`src/rtl/tt_sweep_pkg.sv`:
```
// tt_sweep_pkg
// Shared types and constants for the truth-table sweep controller.
//   sweep_state_t : controller FSM states
//   N_IN_DEF      : default number of function inputs
//   SETTLE_DEF    : default settle cycles per vector
//   tt_w(n)       : truth-table width (2^n) for an n-input function
package tt_sweep_pkg;

    localparam int N_IN_DEF   = 4;
    localparam int SETTLE_DEF = 2;

    typedef enum logic [1:0] {
        IDLE,
        SETTLE,
        SAMPLE,
        DONE
    } sweep_state_t;

    function automatic int tt_w(input int n);
        return 1 << n;
    endfunction

endpackage

```
`src/rtl/tt_settle_timer.sv`:
```
// tt_settle_timer
// Counts the cycles a vector has been held on the function under test.
// Ports:
//   clk     in  : system clock, rising edge
//   rst     in  : synchronous active-high reset
//   clear   in  : restart the count at zero (new vector)
//   en      in  : count this cycle
//   expired out : count has reached SETTLE_CYC-1
module tt_settle_timer
    import tt_sweep_pkg::*;
#(
    parameter int SETTLE_CYC = SETTLE_DEF
) (
    input  logic clk,
    input  logic rst,
    input  logic clear,
    input  logic en,
    output logic expired
);

    localparam int CW = (SETTLE_CYC > 1) ? $clog2(SETTLE_CYC) : 1;
    localparam logic [CW-1:0] LAST_CNT = CW'(SETTLE_CYC - 1);

    logic [CW-1:0] cnt;

    // Saturates at the terminal count so a stalled enable never wraps.
    always_ff @(posedge clk) begin
        if (rst || clear) begin
            cnt <= '0;
        end else if (en && !expired) begin
            cnt <= cnt + 1'b1;
        end
    end

    assign expired = (cnt == LAST_CNT);

endmodule

```
`src/rtl/tt_sweep_ctrl.sv`:
```
// tt_sweep_ctrl
// Drives every input vector 0..LAST_VEC onto an external combinational
// function, waits SETTLE_CYC cycles per vector, captures F into a truth
// table and flags the first vector whose F differs from the expected table.
// Ports:
//   clk       in  : system clock, rising edge
//   rst       in  : synchronous active-high reset
//   start     in  : begin a sweep (accepted only when idle)
//   abort     in  : stop a sweep in progress, keep partial results
//   expect_tt in  : expected F per vector, latched on accepted start
//   f_in      in  : F from the function under test
//   abcd      out : vector applied to the function (MSB = A)
//   busy      out : sweep in progress
//   done      out : one-cycle pulse when the sweep completes
//   result_tt out : captured F, bit k = F for vector k
//   err       out : at least one mismatch this sweep
//   err_idx   out : vector index of the first mismatch
module tt_sweep_ctrl
    import tt_sweep_pkg::*;
#(
    parameter int N_IN       = N_IN_DEF,
    parameter int LAST_VEC   = 15,
    parameter int SETTLE_CYC = SETTLE_DEF
) (
    input  logic                  clk,
    input  logic                  rst,
    input  logic                  start,
    input  logic                  abort,
    input  logic [tt_w(N_IN)-1:0] expect_tt,
    input  logic                  f_in,
    output logic [N_IN-1:0]       abcd,
    output logic                  busy,
    output logic                  done,
    output logic [tt_w(N_IN)-1:0] result_tt,
    output logic                  err,
    output logic [N_IN-1:0]       err_idx
);

    localparam int TT_W = tt_w(N_IN);
    localparam logic [N_IN-1:0] LAST_IDX = N_IN'(LAST_VEC);

    sweep_state_t    state_q, state_d;
    logic [N_IN-1:0] vec_q;
    logic [TT_W-1:0] exp_q;
    logic [TT_W-1:0] result_q;
    logic            err_q;
    logic [N_IN-1:0] err_idx_q;
    logic            busy_q;
    logic            done_q;

    logic accept, sample, advance, finish, halt;
    logic timer_expired;
    logic mismatch;

    tt_settle_timer #(
        .SETTLE_CYC(SETTLE_CYC)
    ) u_timer (
        .clk     (clk),
        .rst     (rst),
        .clear   (accept || advance),
        .en      (state_q == SETTLE),
        .expired (timer_expired)
    );

    assign mismatch = (f_in != exp_q[vec_q]);

    // Next-state and per-cycle action strobes. abort is checked first in
    // every active state so it overrides sampling and completion.
    always_comb begin
        state_d = state_q;
        accept  = 1'b0;
        sample  = 1'b0;
        advance = 1'b0;
        finish  = 1'b0;
        halt    = 1'b0;
        case (state_q)
            IDLE: begin
                if (start) begin
                    accept  = 1'b1;
                    state_d = SETTLE;
                end
            end
            SETTLE: begin
                if (abort) begin
                    halt    = 1'b1;
                    state_d = IDLE;
                end else if (timer_expired) begin
                    state_d = SAMPLE;
                end
            end
            SAMPLE: begin
                if (abort) begin
                    halt    = 1'b1;
                    state_d = IDLE;
                end else begin
                    sample = 1'b1;
                    if (vec_q == LAST_IDX) begin
                        finish  = 1'b1;
                        state_d = DONE;
                    end else begin
                        advance = 1'b1;
                        state_d = SETTLE;
                    end
                end
            end
            DONE: begin
                halt    = 1'b1;
                state_d = IDLE;
            end
            default: begin
                state_d = IDLE;
            end
        endcase
    end

    // State and datapath registers. The vector counter doubles as the abcd
    // output register, so abcd changes on the edge that enters SETTLE and
    // keeps the last vector while idle.
    always_ff @(posedge clk) begin
        if (rst) begin
            state_q   <= IDLE;
            vec_q     <= '0;
            exp_q     <= '0;
            result_q  <= '0;
            err_q     <= 1'b0;
            err_idx_q <= '0;
            busy_q    <= 1'b0;
            done_q    <= 1'b0;
        end else begin
            state_q <= state_d;
            done_q  <= finish;
            if (accept) begin
                exp_q     <= expect_tt;
                result_q  <= '0;
                err_q     <= 1'b0;
                err_idx_q <= '0;
                vec_q     <= '0;
                busy_q    <= 1'b1;
            end
            if (sample) begin
                result_q[vec_q] <= f_in;
                if (mismatch && !err_q) begin
                    err_q     <= 1'b1;
                    err_idx_q <= vec_q;
                end
            end
            if (advance) begin
                vec_q <= vec_q + 1'b1;
            end
            if (halt) begin
                busy_q <= 1'b0;
            end
        end
    end

    assign abcd      = vec_q;
    assign busy      = busy_q;
    assign done      = done_q;
    assign result_tt = result_q;
    assign err       = err_q;
    assign err_idx   = err_idx_q;

endmodule

```
`config.mk`:
```
export PLATFORM = asap7
export DESIGN_NAME = tt_sweep_ctrl
export DESIGN_NICKNAME = d
export VERILOG_FILES = /design/src/rtl/tt_sweep_pkg.sv /design/src/rtl/tt_settle_timer.sv /design/src/rtl/tt_sweep_ctrl.sv
export SDC_FILE = /design/constraint.sdc
export NUM_CORES = 1
export LEC_CHECK = 0
export ABC_AREA = 1
export BUFFER_PORTS_ARGS = -buffer_cell BUFx4_ASAP7_75t_R
export CORE_ASPECT_RATIO = 1.5
export CORE_MARGIN = 1.2
export CORE_UTILIZATION = 30
export CORNER = BC
export DETAILED_ROUTE_END_ITERATION = 16
export PLACE_DENSITY = 0.61
export SLEW_MARGIN = 20
export SYNTH_ARGS = -nofsm -noshare
export SYNTH_HDL_FRONTEND = slang
export SYNTH_SLANG_ARGS = --single-unit
```
`constraint.sdc`:
```
# times in ps, capacitances in fF
create_clock -name clk -period 200 [get_ports clk]
set_input_delay 20 -clock clk [delete_from_list [all_inputs] [get_ports clk]]
set_output_delay 20 -clock clk [all_outputs]
set_load 2 [all_outputs]
```
==> results.json, run 1 <==
{
  "cpMaxStageDelayCell": "DFFHQNx1",
  "leakage_nw": 33.4,
  "htree_num_levels": 2,
  "yosys-top-cells-area": "DFFHQNx1, AND3x1, NAND2x1",
  "ys_warn_count": 1,
  "drv_cap": 0,
  "intPower_mw": 0.561,
  "core_um2": 129,
  "tritoncts": "done",
  "dp.cells": 486,
  "grt.total_usage_pct": 5.19,
  "num_antenna_cells": 0,
  "syn-cell-area_um2": 39.8,
  "synth_area_leader_cell": "DFFHQNx1",
  "vias_per_cell": 5.60,
  "syn_nets": 358,
  "clock_skew_ps": 2.47,
  "postSynthCellCount": 337,
  "irDropWorstVdd_uv": 5730,
  "drt_iter0_drc": 63,
  "switching_share_pct": 28.8,
  "power_density_mw_per_mm2": 16000,
  "die_w_um": 11.8,
  "ys_seq_area_share_pct": 33.7,
  "clock_sinks": 46,
  "drtPass1Iterations": 4,
  "crit_fanout": 10,
  "grt_pass1_wl_mm": 1.31,
  "synth_top_cell_area_share_pct": 33.7,
  "post_synth.cell_area_avg_um2": 0.118,
  "cp_slowest_stage_delay_ps": 45,
  "drive_gt1_share_pct": 37.6,
  "vias": 2823,
  "timing.fmax_mhz": 5080,
  "start_util_pct": 30.9,
  "area_growth_pct": 24.0,
  "wl_per_cell_um": 1.54,
  "place_hpwl_um": 629,
  "die_y_um": 16.5,
  "outcome": "completed",
  "crit_type": "reg -> reg",
  "ant_nets": 0,
  "top_layer": "M5",
  "path_clk_slew_ps": 19,
  "ys_ff_latch": 46,
  "grt_pass1_vias": 2805,
  "cts-root-buf": "BUFx4",
  "required_ps": 235,
  "relSlewSlack_pct": 76.5,
  "tightest_slew_ps": 75.1,
  "hp-class": "in -> reg",
  "m3_wirelength_um": 418,
  "wl_m4_um": 43,
  "p_sw_mw": 0.227,
  "drt-total-wl_um": 774,
  "seqPwrFrac_pct": 48.0,
  "gp_congestion": 0.553,
  "min_period_ps": 197,
  "rsz0062_at_grt": "yes",
  "worstSkewPairLatency_ps": 43,
  "yosysUniqueCellTypes": 25,
  "row_count": 51,
  "power_mw": 0.788,
  "startpoint_type": "flip-flop",
  "period_share_pct": 98.4,
  "clockBufferDepth": 2,
  "fin_area_um2": 49.3,
  "slew_violations": 0,
  "cp.arrival_ps": 232,
  "path_cells": "BUFx4f > BUFx3 > NOR2x2 > AND2x4 > NOR2x2 > NOR2x2 > INVx2 > AO21x1 > AND3x1",
  "clkPwrFrac_pct": 28.6,
  "p_comb_share_pct": 23.4,
  "placed_area_um2": 47.4,
  "cpMostUsedCell": "NOR2x2",
  "wl_m2_um": 287,
  "ioPinCount": 48,
  "fin_nets": 422,
  "finalSetupViolCount": 0,
  "grt.overflow.total": 0,
  "hold_violations": 0,
  "portBuffers": 47,
  "grt_max_degree": 42,
  "final_cell_count_no_fill": 504,
  "numCtsBuffers": 5,
  "endpoint_kind": "flip-flop",
  "die_area_um2": 195,
  "drc": 0
}
repair_timing:
action	CTS	global route
gates resized for setup	0	5
endpoints found under the setup margin	0	5
hold buffers	6	3
setup buffers	0	0
hold endpoints to repair	10	3
per-stage QoR:
step	TNS, ps	setup slack (ps)	utilization [%]	hold slack [ps]
2_1_floorplan	0	11.1	-	31.1
3_3_place_gp	0	3.11	36.9	36.7
3_5_place_dp	-0.568	-0.357	36.9	36.6
4_1_cts	0	2.47	37.9	0.0278
5_1_grt	-17.6	-3.98	38.3	0.571
6_report	0	3.24	38.3	0.527
power by group through the flow:
| stage | clock network (mW) | logic, mW | registers [mW] |
|---|---|---|---|
| after global routing | 0.237 | 0.194 | 0.379 |
| final | 0.225 | 0.184 | 0.378 |
| after detailed placement | 0 | 0.178 | 0.392 |
| after floorplan | 0 | 0.148 | 0.391 |
| after CTS | 0.228 | 0.181 | 0.379 |
| after global placement | 0 | 0.177 | 0.392 |
cells in the mapped netlist:
library cell / n
AND2x2: 12
AND2x4: 1
AND3x1: 37
AND4x1: 1
AO21x1: 23
AOI21x1: 18
BUFx12f: 2
BUFx2: 13
BUFx3: 1
BUFx6f: 3
DFFHQNx1: 46
INVx1: 53
INVx2: 4
INVx3: 1
INVx4: 1
INVx5: 1
NAND2x1: 32
NAND2x2: 11
NAND3x1: 4
NOR2x1: 19
NOR2x2: 4
OA211x2: 13
OA21x2: 18
OAI21x1: 18
XOR2x2: 1
critical path: cells and delay by family, from the launching register on:
| family | cells | cell delay, ps |
|---|---|---|
| flip-flops | 1 | 45 |
| AO/OA/AOI/OAI | 1 | 14 |
| buffers and inverters | 3 | 56 |
| AND/OR/NAND/NOR | 5 | 72 |
final cells by class:
type	instances	area (um^2)
Clock buffer	8	0.933
Fill cell	691	79.3
Inverter	60	2.81
Multi-Input combinational cell	212	21.5
Sequential cell	46	13.4
Tap cell	102	2.97
Timing Repair Buffer	76	7.64
cells by family after synthesis:
logic type | share of synthesized area [%]
XOR/XNOR | 0.403
buffers and inverters | 12.1
AND/OR/NAND/NOR | 29.7
AO/OA/AOI/OAI | 24.0
flip-flops | 33.7
cells in the final DEF (no fill, tap or decap), drive strengths merged:
| master | n |
|---|---|
| NAND3 | 4 |
| OAI21 | 18 |
| AO21 | 23 |
| AOI21 | 18 |
| NAND2 | 43 |
| BUF | 84 |
| XOR2 | 1 |
| INV | 60 |
| AND3 | 37 |
| NOR2 | 23 |
| AND2 | 13 |
| AND4 | 1 |
| OA211 | 13 |
| DFFHQN | 46 |
| OA21 | 18 |
state kept, by name, indices dropped and copies added (netlist names):
register	cells
exp_q	16
result_tt	16
abcd	4
err_idx	4
state_q	2
busy	1
done	1
err	1
u_timer.expired	1
routing by layer:
| metal | up-vias | global-route usage [%] |
|---|---|---|
| M7 | - | 0 |
| M6 | 0 | 0 |
| M5 | 0 | 1.64 |
| M4 | 26 | 1.49 |
| M3 | 94 | 11.2 |
| M2 | 1498 | 10.7 |
| M1 | 1205 | - |
path summary, 6_finish.rpt:
kind	slack [ps]	end	depth (start not counted)	startpoint
min	0.5	err_idx[3]	3	rst
max reg2reg	3	abcd[2]	9	abcd[0]
max	3	abcd[2]	9	abcd[0]
min reg2reg	45	u_timer.expired	2	u_timer.expired
(Power assumes the default switching activity.)
==> inputs of run 2 (changes only) <==
- ABC_AREA: 1 -> unset
- PLACE_DENSITY: 0.61 -> 0.62
- SLEW_MARGIN: 20 -> 10
==> run 2 against run 1 <==
Against the previous run:
- final cell count fell by 11%
- core utilization up 1.6 points
- via count down 9.5%
- sequential cell count stayed put
- die area down 11%
- largest cell class unchanged
- clock power increased by 28%
- sequential power increased by 2%
- non-clock buffer count increased by 6
- largest power group unchanged
- total power grew 3.4%
==> results.json, run 2 <==
{
  "switching_share_pct": 25.1,
  "fin_area_um2": 45.0,
  "cp.arrival_ps": 231,
  "placed_area_um2": 42.5,
  "synthMostInstantiatedCell": "DFFHQNx1",
  "yosysUniqueCellTypes": 24,
  "worst-path-buf-inv": 2,
  "hold_path_end": "result_tt[15]",
  "drt_iter0_drc": 110,
  "hp-class": "in -> reg",
  "grt-busiest-layer": "M3",
  "clockBufferDepth": 2,
  "start_util_pct": 30.8,
  "vias_per_cell": 5.70,
  "endpoint_kind": "flip-flop",
  "htree_num_levels": 2,
  "final_common_cell": "BUFx4",
  "rrSetupSlack_ps": 5,
  "p_comb_share_pct": 17.5,
  "path_clk_slew_ps": 21,
  "core_um2": 113,
  "syn-cell-area_um2": 34.7,
  "ys_ff_latch": 46,
  "ys.flop_type": "DFFHQNx1",
  "timing.fmax_mhz": 5120,
  "drive_gt1_share_pct": 46.6,
  "grt_max_degree": 33,
  "num_antenna_cells": 0,
  "drv_cap": 0,
  "clkPwrFrac_pct": 35.2,
  "ys_warn_count": 1,
  "grt.total_usage_pct": 4.99,
  "drc": 0,
  "tightest_slew_ps": 101,
  "p_sw_mw": 0.205,
  "layout_common_cells": "BUFx4, DFFHQNx1, NAND2x1",
  "die_w_um": 11.2,
  "numCtsBuffers": 5,
  "ant_nets": 0,
  "grt.overflow.total": 0,
  "ioPinCount": 48,
  "yosys-top-cells-area": "DFFHQNx1, NAND2x1, OA211x2",
  "hold_depth": 3,
  "grtUsagem4_pct": 1.83,
  "post_synth.cell_area_avg_um2": 0.124,
  "drt-total-wl_um": 687,
  "postSynthCellCount": 280,
  "syn_nets": 301,
  "wl_per_cell_um": 1.53,
  "global_route.usage.m2_pct": 9.72,
  "path_cells": "BUFx6f > INVx8 > NAND2x1 > AO33x2 > OR3x1 > AO21x2 > AO21x1 > OAI21x1",
  "seqPwrFrac_pct": 47.3,
  "vias": 2554,
  "grtUsagem3_pct": 10.5,
  "cts_setup_buffers": 0,
  "worstSkewPairLatency_ps": 44,
  "crit_fanout": 11,
  "tritoncts": "done",
  "place_hpwl_um": 549,
  "min_period_ps": 195,
  "area_growth_pct": 29.5,
  "synth_area_leader_cell": "DFFHQNx1",
  "power_mw": 0.815,
  "outcome": "completed",
  "ys_seq_area_share_pct": 38.6,
  "r2r_start": "abcd[1]",
  "grt_pass1_vias": 2491,
  "slew_violations": 0,
  "rr_worst_depth": 8,
  "relSlewSlack_pct": 68.4,
  "rsz0062_at_grt": "no",
  "period_share_pct": 97.7,
  "intPower_mw": 0.610,
  "ys_async_sr_fraction_pct": 0,
  "irDropWorstVdd_uv": 4690,
  "leakage_nw": 30.4,
  "cts-root-buf": "BUFx4",
  "required_ps": 235,
  "clock_skew_ps": 3.83,
  "row_count": 48,
  "synth_top_cells_by_count": "DFFHQNx1, NAND2x1, INVx1",
  "startpoint_type": "flip-flop",
  "hold_violations": 0,
  "grt_pass1_wl_mm": 1.14,
  "rr_endpoint": "err_idx[0]",
  "cp_slowest_stage_delay_ps": 40,
  "finalSetupViolCount": 0,
  "portBuffers": 47,
  "synth_top_cell_area_share_pct": 38.6,
  "fin_nets": 372,
  "die_area_um2": 174,
  "crit_type": "reg -> reg",
  "power_density_mw_per_mm2": 18100,
  "drtPass1Iterations": 3,
  "cpMaxStageDelayCell": "DFFHQNx1",
  "hp-start": "rst",
  "die_y_um": 15.6,
  "clock_sinks": 46,
  "crit_family": "compound AO/OA/AOI/OAI gates",
  "gp_congestion": 0.548
}
-- run 2: logic make-up (layout without fill, tap and decap cells) --
family          count (synthesis)  count (layout)  synth area share, %
flops                          46              46                 38.6
compound gates                 78              78                 25.3
simple gates                  101             101                 26.2
buf+inv                        55             127                 9.86
-- run 2: power by group through the flow --
stage / registers, mW / logic, mW / clock network (mW)
after floorplan: 0.399 / 0.102 / 0
after global placement: 0.399 / 0.135 / 0
after detailed placement: 0.399 / 0.135 / 0
after CTS: 0.385 / 0.143 / 0.291
after global routing: 0.386 / 0.149 / 0.300
final: 0.385 / 0.142 / 0.287
-- run 2: how the worst max path moves through the flow --
stage            start    endpoint  depth (start not counted)
4_1_cts        abcd[0]         err                          7
6_report       abcd[1]  err_idx[0]                          8
3_3_place_gp   abcd[0]  err_idx[2]                          8
2_1_floorplan  abcd[1]         err                          9
3_5_place_dp   abcd[0]  err_idx[1]                          8
5_1_grt        abcd[2]         err                          7
-- run 2: timing repair --
action                                  4_1_cts  5_1_grt
gates resized for setup                       0        1
endpoints found under the setup margin        0        5
hold endpoints to repair                     20        0
hold buffers                                 17        0
-- run 2: metrics by stage --
| stage | setup WS [ps] | hold slack (ps) | cells | TNS (ps) | util (%) |
|---|---|---|---|---|---|
| 2_1_floorplan | -8.38 | 31.1 | 280 | -8.38 | - |
| 3_3_place_gp | 2.73 | 41.5 | 423 | 0 | 37.7 |
| 3_5_place_dp | 0.0780 | 41.6 | 423 | 0 | 37.7 |
| 4_1_cts | 2.32 | 4.16 | 448 | 0 | 39.9 |
| 5_1_grt | 0.332 | 4.11 | 448 | 0 | 39.9 |
| 6_report | 4.51 | 5.33 | 448 | 0 | 39.9 |
-- run 2: area by class of cell --
| type | count | area [um^2] |
|---|---|---|
| Sequential cell | 46 | 13.4 |
| Clock buffer | 7 | 1.18 |
| Multi-Input combinational cell | 179 | 17.9 |
| Timing Repair Buffer | 82 | 7.84 |
| Clock inverter | 1 | 0.102 |
| Fill cell | 590 | 67.7 |
| Inverter | 37 | 1.74 |
| Tap cell | 96 | 2.80 |
-- run 2: worst reg2reg max path: stages, from the launching register on --
cell      delay (ps)
DFFHQNx1          40
BUFx6f            21
INVx8             13
NAND2x1            9
AO33x2            33
OR3x1             21
AO21x2            23
AO21x1            22
OAI21x1            7
-- run 2: metal layers --
layer | vias to the layer above | wire length [um] | part of all wire, %
M1 | 1090 | - | -
M2 | 1351 | 254 | 37
M3 | 87 | 354 | 52
M4 | 26 | 47 | 6.8
M5 | 0 | 31 | 4.5
M6 | 0 | 0 | 0
M7 | - | 0 | 0
==> inputs of run 3 (changes only) <==
- CAP_MARGIN: unset -> 20
- PLACE_DENSITY: 0.62 -> 0.6
- clock period: 200 -> 220 ps (I/O delays scaled with it)
==> run 3 against run 2 <==
Against the previous run:
- sequential share of layout area is 0.92 points higher
- global-route usage is 0.11 points higher
- non-clock buffer count is 12 lower
- first-iteration DRC count is 76% lower
- register-to-register slack better by 5 ps
- worst setup slack better by 5.1 ps
- total power is 16% lower
- worst hold slack worse by 3.9 ps
- highest routed layer unchanged
- sequential cell count stayed put
- count of clock-buffer cells in the layout is 1 higher
==> results.json, run 3 (synthesized netlist as in run 2, its figures left out) <==
{
  "hp-class": "in -> reg",
  "tritoncts": "done",
  "fin_tns_setup_ps": 0,
  "crit_type": "reg -> reg",
  "portBuffers": 47,
  "grt_pass1_vias": 2435,
  "power_density_mw_per_mm2": 15700,
  "die_w_um": 11.2,
  "clock_sinks": 46,
  "drive_gt1_share_pct": 44.4,
  "clock_skew_ps": 2.95,
  "rsz0062_at_grt": "no",
  "rrSetupSlack_ps": 10,
  "post-route-util_pct": 38.7,
  "cts-root-buf": "BUFx4",
  "row_count": 48,
  "endpoint_kind": "flip-flop",
  "layout_common_cells": "BUFx4, DFFHQNx1, NAND2x1",
  "ant_nets": 0,
  "worstSkewPairLatency_ps": 44,
  "wl_per_cell_um": 1.63,
  "startpoint_type": "flip-flop",
  "numCtsBuffers": 5,
  "grt.total_usage_pct": 5.10,
  "cts_setup_buffers": 0,
  "grt_max_degree": 22,
  "final_cell_count_no_fill": 436,
  "ioPinCount": 48,
  "drc": 0,
  "area_growth_pct": 25.5,
  "die_area_um2": 174,
  "required_ps": 256,
  "grt-busiest-layer": "M3",
  "grt.overflow.total": 0,
  "finalSetupViolCount": 0,
  "grtUsagem3_pct": 11.0,
  "slew_violations": 0,
  "power_mw": 0.684,
  "die_y_um": 15.6,
  "num_antenna_cells": 0,
  "hold_violations": 0,
  "clockBufferDepth": 2,
  "drt-total-wl_um": 709,
  "relSlewSlack_pct": 73.1,
  "core_um2": 113,
  "irDropWorstVdd_uv": 4330,
  "drt_iter0_drc": 26,
  "cp.arrival_ps": 247,
  "crit_fanout": 19,
  "grt_pass1_wl_mm": 1.13,
  "start_util_pct": 30.8,
  "htree_num_levels": 2,
  "min_period_ps": 210,
  "timing.fmax_mhz": 4750,
  "drtPass1Iterations": 4,
  "path_clk_slew_ps": 20,
  "fin_nets": 360,
  "final_common_cell": "BUFx4",
  "gp_congestion": 0.517,
  "dp.cells": 420,
  "vias_per_cell": 5.73,
  "global_route.usage.m2_pct": 9.57,
  "vias": 2499,
  "drv_cap": 0,
  "tightest_slew_ps": 86.2,
  "grtUsagem4_pct": 1.95,
  "place_hpwl_um": 558,
  "leakage_nw": 28.9,
  "period_share_pct": 95.6,
  "outcome": "completed",
  "cts_resized": 0
}
==> run 3: cell count changes in the layout (fill, tap and decap cells not counted), sizes merged <==
cell	delta
INV	-1
BUF	-11
==> run 3: per-stage QoR <==
stage | cell area (um^2) | hold slack, ps | setup slack (ps)
after CTS | 43.1 | 1.03 | 12.5
final | 43.6 | 1.46 | 9.63
after global routing | 43.6 | 0.0448 | 5.70
after detailed placement | 42.1 | 43.5 | 9.82
after global placement | 42.1 | 43.6 | 11.7
after floorplan | 34.7 | 33.1 | 9.52
==> run 3: final cells by class <==
cell class,instances,area (um^2)
inverter,37,1.74
multi-input combinational,179,17.9
sequential,46,13.4
clock buffer,8,0.933
fill,586,69.1
timing repair buffer,70,6.81
tap,96,2.80
==> run 3: worst max-delay path, stage by stage (launching register included) <==
cell      delay (ps)
DFFHQNx1          39
BUFx6f            22
INVx8             13
NAND2x1            8
AO33x2            32
OR3x1             21
AO21x2            23
NAND2x2           18
OA21x2            20
==> run 3: what timing repair did <==
item	in CTS	in global routing
endpoints found under the setup margin	0	0
hold buffers	1	7
endpoints found under the hold margin	4	7
==> run 3: path summary, 6_finish.rpt <==
check,startpoint,cells past startpoint,endpoint
worst min-delay path,expect_tt[8],2,exp_q[8]
worst max register to register,abcd[1],8,err
worst min register to register,err_idx[0],2,err_idx[0]
worst max-delay path,abcd[1],8,err
==> run 3: power by group <==
| group | switching [mW] | internal [mW] | leakage (nW) |
|---|---|---|---|
| clock network | 0.104 | 0.102 | 0.739 |
| logic | 0.0607 | 0.0676 | 20.6 |
| registers | 0.0137 | 0.337 | 7.51 |
==> run 3: per-layer routing <==
metal	routed length [um]	vias to the layer above	share of wire, %
M7	0	-	0
M2	255	1312	36
M5	32	0	4.5
M3	373	91	53
M6	0	0	0
M4	47	30	6.6
M1	-	1066	-
